<file path="src/rtl/bids22_cmd_sequencer.sv">
// Command sequencer for the BIDS22 bid controller: buffers {op,data} words in a FIFO,
// issues them as one-cycle C_op/C_data pulses once the controller is ready, tracks C_start and errors.
module bids22_cmd_sequencer #(
  parameter int DEPTH   = 8,
  parameter int TIMEOUT = 255,
  parameter int DATA_W  = 32
) (
  input  logic                   clk,
  input  logic                   reset_n,
  input  logic                   flush,
  input  logic                   cmd_valid,
  output logic                   cmd_ready,
  input  logic [3:0]             cmd_op,
  input  logic [DATA_W-1:0]      cmd_data,
  output logic [3:0]             C_op,
  output logic [DATA_W-1:0]      C_data,
  output logic                   C_start,
  input  logic                   ready,
  input  logic [2:0]             err,
  input  logic                   roundOver,
  output logic [$clog2(DEPTH):0] fifo_count,
  output logic                   seq_busy,
  output logic                   seq_err_valid,
  output logic [2:0]             seq_err_code,
  output logic [3:0]             seq_err_op,
  output logic                   timeout
);
  localparam int AW = $clog2(DEPTH);
  localparam int CW = AW + 1;
  localparam int TW = $clog2(TIMEOUT + 1);

  localparam logic [3:0] OP_BID_CHARGE   = 4'h8;
  localparam logic [3:0] OP_ROUND_ACTIVE = 4'h9;
  localparam logic [3:0] OP_ROUND_OVER   = 4'hA;

  typedef enum logic [1:0] {IDLE, WAIT_RDY, ISSUE, CHECK} state_t;

  state_t              state;
  logic [TW-1:0]       timer;
  logic [DATA_W+3:0]   mem [DEPTH];
  logic [AW-1:0]       wr_ptr, rd_ptr;
  logic [3:0]          head_op, iss_op;
  logic [DATA_W-1:0]   head_data;
  logic                push, issue_pop, drop, deq;

  assign {head_op, head_data} = mem[rd_ptr];

  // Full blocks a push even when the head is popped in the same cycle.
  assign cmd_ready = (fifo_count < CW'(DEPTH));
  assign push      = cmd_valid && cmd_ready && !flush;
  assign issue_pop = (state == WAIT_RDY) && ready && !flush;
  assign drop      = (state == WAIT_RDY) && !ready && (timer == TW'(TIMEOUT)) && !flush;
  assign deq       = issue_pop || drop;
  assign seq_busy  = (state != IDLE) || (fifo_count != '0);

  always_ff @(posedge clk) begin
    if (push)      mem[wr_ptr] <= {cmd_op, cmd_data};
    if (issue_pop) iss_op      <= head_op;
  end

  always_ff @(posedge clk or negedge reset_n) begin
    if (!reset_n) begin
      wr_ptr     <= '0;
      rd_ptr     <= '0;
      fifo_count <= '0;
    end else if (flush) begin
      wr_ptr     <= '0;
      rd_ptr     <= '0;
      fifo_count <= '0;
    end else begin
      if (push) wr_ptr <= wr_ptr + AW'(1);
      if (deq)  rd_ptr <= rd_ptr + AW'(1);
      case ({push, deq})
        2'b10:   fifo_count <= fifo_count + CW'(1);
        2'b01:   fifo_count <= fifo_count - CW'(1);
        default: ;
      endcase
    end
  end

  always_ff @(posedge clk or negedge reset_n) begin
    if (!reset_n) begin
      state         <= IDLE;
      timer         <= '0;
      C_op          <= '0;
      C_data        <= '0;
      C_start       <= 1'b0;
      seq_err_valid <= 1'b0;
      seq_err_code  <= '0;
      seq_err_op    <= '0;
      timeout       <= 1'b0;
    end else begin
      C_op          <= '0;
      C_data        <= '0;
      seq_err_valid <= 1'b0;
      timeout       <= 1'b0;
      if (flush) begin
        state   <= IDLE;
        timer   <= '0;
        C_start <= 1'b0;
      end else begin
        case (state)
          IDLE: begin
            if (fifo_count != '0) begin
              state <= WAIT_RDY;
              timer <= '0;
            end
          end
          WAIT_RDY: begin
            // The pulse is loaded on the pop edge so it is visible throughout ISSUE.
            if (ready) begin
              state <= ISSUE;
              if (head_op <= OP_BID_CHARGE) begin
                C_op   <= head_op;
                C_data <= head_data;
              end
            end else if (timer == TW'(TIMEOUT)) begin
              state   <= IDLE;
              timeout <= 1'b1;
            end else begin
              timer <= timer + TW'(1);
            end
          end
          ISSUE: begin
            state <= IDLE;
            if (iss_op <= OP_BID_CHARGE) begin
              state <= CHECK;
            end else if (iss_op == OP_ROUND_ACTIVE) begin
              C_start <= 1'b1;
            end else if (iss_op == OP_ROUND_OVER) begin
              C_start <= 1'b0;
            end else begin
              seq_err_valid <= 1'b1;
              seq_err_code  <= 3'b111;
              seq_err_op    <= iss_op;
            end
          end
          CHECK: begin
            state <= IDLE;
            if (err != 3'b000) begin
              seq_err_valid <= 1'b1;
              seq_err_code  <= err;
              seq_err_op    <= iss_op;
            end
          end
          default: state <= IDLE;
        endcase
        if (roundOver) C_start <= 1'b0;
      end
    end
  end

endmodule
</file>
<file path="config.mk">
export PLATFORM = ihp-sg13g2
export DESIGN_NAME = bids22_cmd_sequencer
export DESIGN_NICKNAME = d
export VERILOG_FILES = /design/src/rtl/bids22_cmd_sequencer.sv
export SDC_FILE = /design/constraint.sdc
export NUM_CORES = 1
export LEC_CHECK = 0
export BUFFER_PORTS_ARGS = -buffer_cell sg13g2_buf_2
export CORE_UTILIZATION = 30
export DETAILED_ROUTE_END_ITERATION = 8
export GPL_TIMING_DRIVEN = 0
export PLACE_DENSITY = 0.53
export SYNTH_ARGS = -nofsm -noshare
export SYNTH_HDL_FRONTEND = slang
export SYNTH_SLANG_ARGS = --single-unit
</file>
<file path="constraint.sdc">
create_clock -name clk -period 1.5 [get_ports clk]
set_clock_uncertainty 0.1 [all_clocks]
set_input_delay 0.075 -clock clk [delete_from_list [all_inputs] [get_ports clk]]
set_output_delay 0.075 -clock clk [all_outputs]
set_load 0.05 [all_outputs]
</file>
==> flow_metrics.tcl <==
set metrics [dict create \
    outcome "finished with violations" \
    failed_checks "negative setup slack" \
    power.density_nw_per_um2 710 \
    rrSetupSlack_ns -0.06 \
    path_clk_slew_ns 0.03 \
    fin_crit_sh_pct 104 \
    grt_overflow 0 \
    grt_pass1_vias 10700 \
    power_frac_seq_pct 56.5 \
    rows 82 \
    viasPerCell 5.77 \
    cts_buffers 54 \
    synth_top_area_cell "dfrbpq_1" \
    cp-endpoint "C_data[15]" \
    cts_max_level 3 \
    nWellTaps 0 \
    syn2layout_area_growth_pct 31.6 \
    drive_above_1_share_pct 18.5 \
    synthTopCellsByArea "dfrbpq_1, mux2_1, mux4_1" \
    maxCapViolCount 0 \
    cts_tree "built" \
    reg2reg_to "C_data[15]" \
    slew_headroom_pct 85.8 \
    synthFlopType "dfrbpq_1" \
    drc 0 \
    globalplace.congestion 0.468 \
    reg2regPathDepth 9 \
    setup_viol 24 \
    postRouteAntennaNets 0 \
    fin_ws_ns -0.0589 \
    start_util_pct 30.4 \
    comb_power_share_pct 13.0 \
    power_switching_mw 4.88 \
    yosysWarnings 1 \
    vias 9684 \
    layout_min_cycle_time_ns 1.56 \
    worstMarginPinSlew_ns 0.357 \
    metal2_length_mm 32.0 \
    dp_hpwl_mm 44.2 \
    r2r-start "rd_ptr[0]" \
    post-route-util_pct 39.9 \
    internal-power_mw 22.6 \
    rsz0062_at_grt "true" \
    drv_slew 0 \
    cts_buffer_depth 3 \
    floorplan.core_area_um2 96900 \
    wl_metal3_mm 28.3 \
    drv_fanout 0 \
    p_leak_nw 3970 \
    die_y_um 348 \
    num_antenna_cells 0 \
    crit_required_ns 1.54 \
    crit_path_start_kind "flop" \
    avgSynthCellArea_um2 26.9 \
    first_iter_violations 294 \
    p_clk_share_pct 30.6 \
    max_freq_ghz 0.641 \
    dp_worst_setup_slack_ns -1.18 \
    critPathCaptureType "flop" \
    grt_pass1_wl_mm 88.2 \
    mappedNetlistArea_um2 29400 \
    cts_root_buf "buf_16" \
    fp.dieW_um 348 \
    hold_path_class "input port to asynchronous set/reset pin" \
    grt_max_degree 9 \
    num-nets-final 1722 \
    netlist.area_leader.share_pct 59.6 \
    wirelength_mm 60.8 \
    clk_latency_ns 0.28 \
    synth-seq-cells 358 \
    hold_viol 0 \
    clock_sinks 358 \
    ys_types 38 \
    crit_fanout 8 \
    ys_seq_area_share_pct 59.6 \
    syn_inst 1094 \
    port-buffer-count 59 \
    dieArea_um2 121000 \
    grt_antenna_before_repair 1 \
    wl_metal4_um 486 \
    cp-startpoint "rd_ptr[0]" \
    grtUsageTotal_pct 6.52 \
    critical_path_class "flop to flop" \
    p_sw_share_pct 17.8 \
    first_pass_iters 4 \
    wire_per_inst_um 36.2 \
    ir_worst_vdd_mv 4.98 \
    io_pins 97 \
    cp.arrival_ns 1.60 \
    fin_total_pwr_mw 27.5 \
]
==> cells in the mapped netlist, drive strengths merged, types with 5 or more instances <==
cell type  number
mux2          304
dfrbpq        358
nand2b          5
nor4            7
mux4           72
a21o            5
nor2b          40
buf           113
and4            5
nand3           8
inv            15
nor3            8
nor2           52
o21ai          18
nand2           9
a21oi          40
and2            8
==> routing by layer <==
layer / share of wire (%) / GRT usage (%)
Metal5: 0 / 0
Metal4: 0.80 / 0.0696
Metal3: 47 / 11.1
Metal2: 53 / 15.3
==> area by class of cell <==
cell class | count | area (µm²)
clock buffers | 57 | 2590
repair buffers | 238 | 4000
multi-input cells | 607 | 10600
clock inverters | 1 | 7.26
tie cells | 292 | 2120
fillers | 5637 | 58200
flip-flops and latches | 358 | 17500
plain buffers | 111 | 1730
inverters | 15 | 81.6
==> critical path, cell delays in order (launching register included) <==
cell	delay, ns
dfrbpq_2	0.22
buf_16	0.09
buf_8	0.07
mux4_1	0.27
nor4_2	0.20
nor3_2	0.09
buf_8	0.11
buf_16	0.08
buf_16	0.08
nor2_2	0.10
==> per-stage QoR <==
step	setup TNS [ns]	hold WS, ns	cell area (µm²)	cells
floorplan	0	0.0331	31500	1385
global placement	-6.89	0.104	32100	1444
detailed placement	-200.78	0.105	32600	1520
CTS	-1.55	0.000235	37200	1634
global route	-6.95	0.0209	38700	1679
finish	-0.650	0.0274	38700	1679
==> cell families after synthesis <==
| group | synth area share, % |
|---|---|
| xor+xnor | 0.296 |
| simple gates | 5.27 |
| mux | 28.1 |
| flops | 59.6 |
| buf+inv | 4.49 |
| other cells | 0.0247 |
| compound gates | 2.20 |
==> timing repair <==
action,4_1_cts,5_1_grt
resized for setup,191,84
hold buffers,41,0
endpoints found under the setup margin,335,232
pin swaps,22,13
setup buffers,16,48
endpoints found under the hold margin,288,0
==> worst min-delay path by stage <==
stage | from | to | cells after the start
final | reset_n | C_data[22] | 1
after global routing | cmd_valid | fifo_count[3] | 5
after CTS | cmd_valid | fifo_count[3] | 4
after detailed placement | roundOver | C_start | 2
after global placement | roundOver | C_start | 2
after floorplan | roundOver | C_start | 1
==> flip-flops by register name, summed over array words and instances, names as in the netlist <==
name	cells
C_data	32
C_op	4
C_start	1
fifo_count	4
iss_op	4
mem	288
rd_ptr	3
seq_err_code	3
seq_err_op	4
seq_err_valid	1
state	2
timeout	1
timer	8
wr_ptr	3
==> power by group through the flow <==
| stage | clock network, mW | logic (mW) | registers (mW) |
|---|---|---|---|
| after floorplan | 0 | 2.27 | 15.7 |
| after global placement | 0 | 3.07 | 15.6 |
| after detailed placement | 0 | 3.18 | 15.6 |
| after CTS | 8.50 | 3.45 | 15.5 |
| after global routing | 8.85 | 3.85 | 15.6 |
| final | 8.40 | 3.56 | 15.5 |
==> layout by cell type, fill, tap and decap left out, drive strengths merged, types with 18 or more instances in the layout <==
cell	n
mux2	304
a21oi	40
tiehi	292
dlygate4sd3	41
dfrbpq	358
buf	365
o21ai	18
nor2	52
mux4	72
nor2b	40
(Power assumes the default switching activity.)
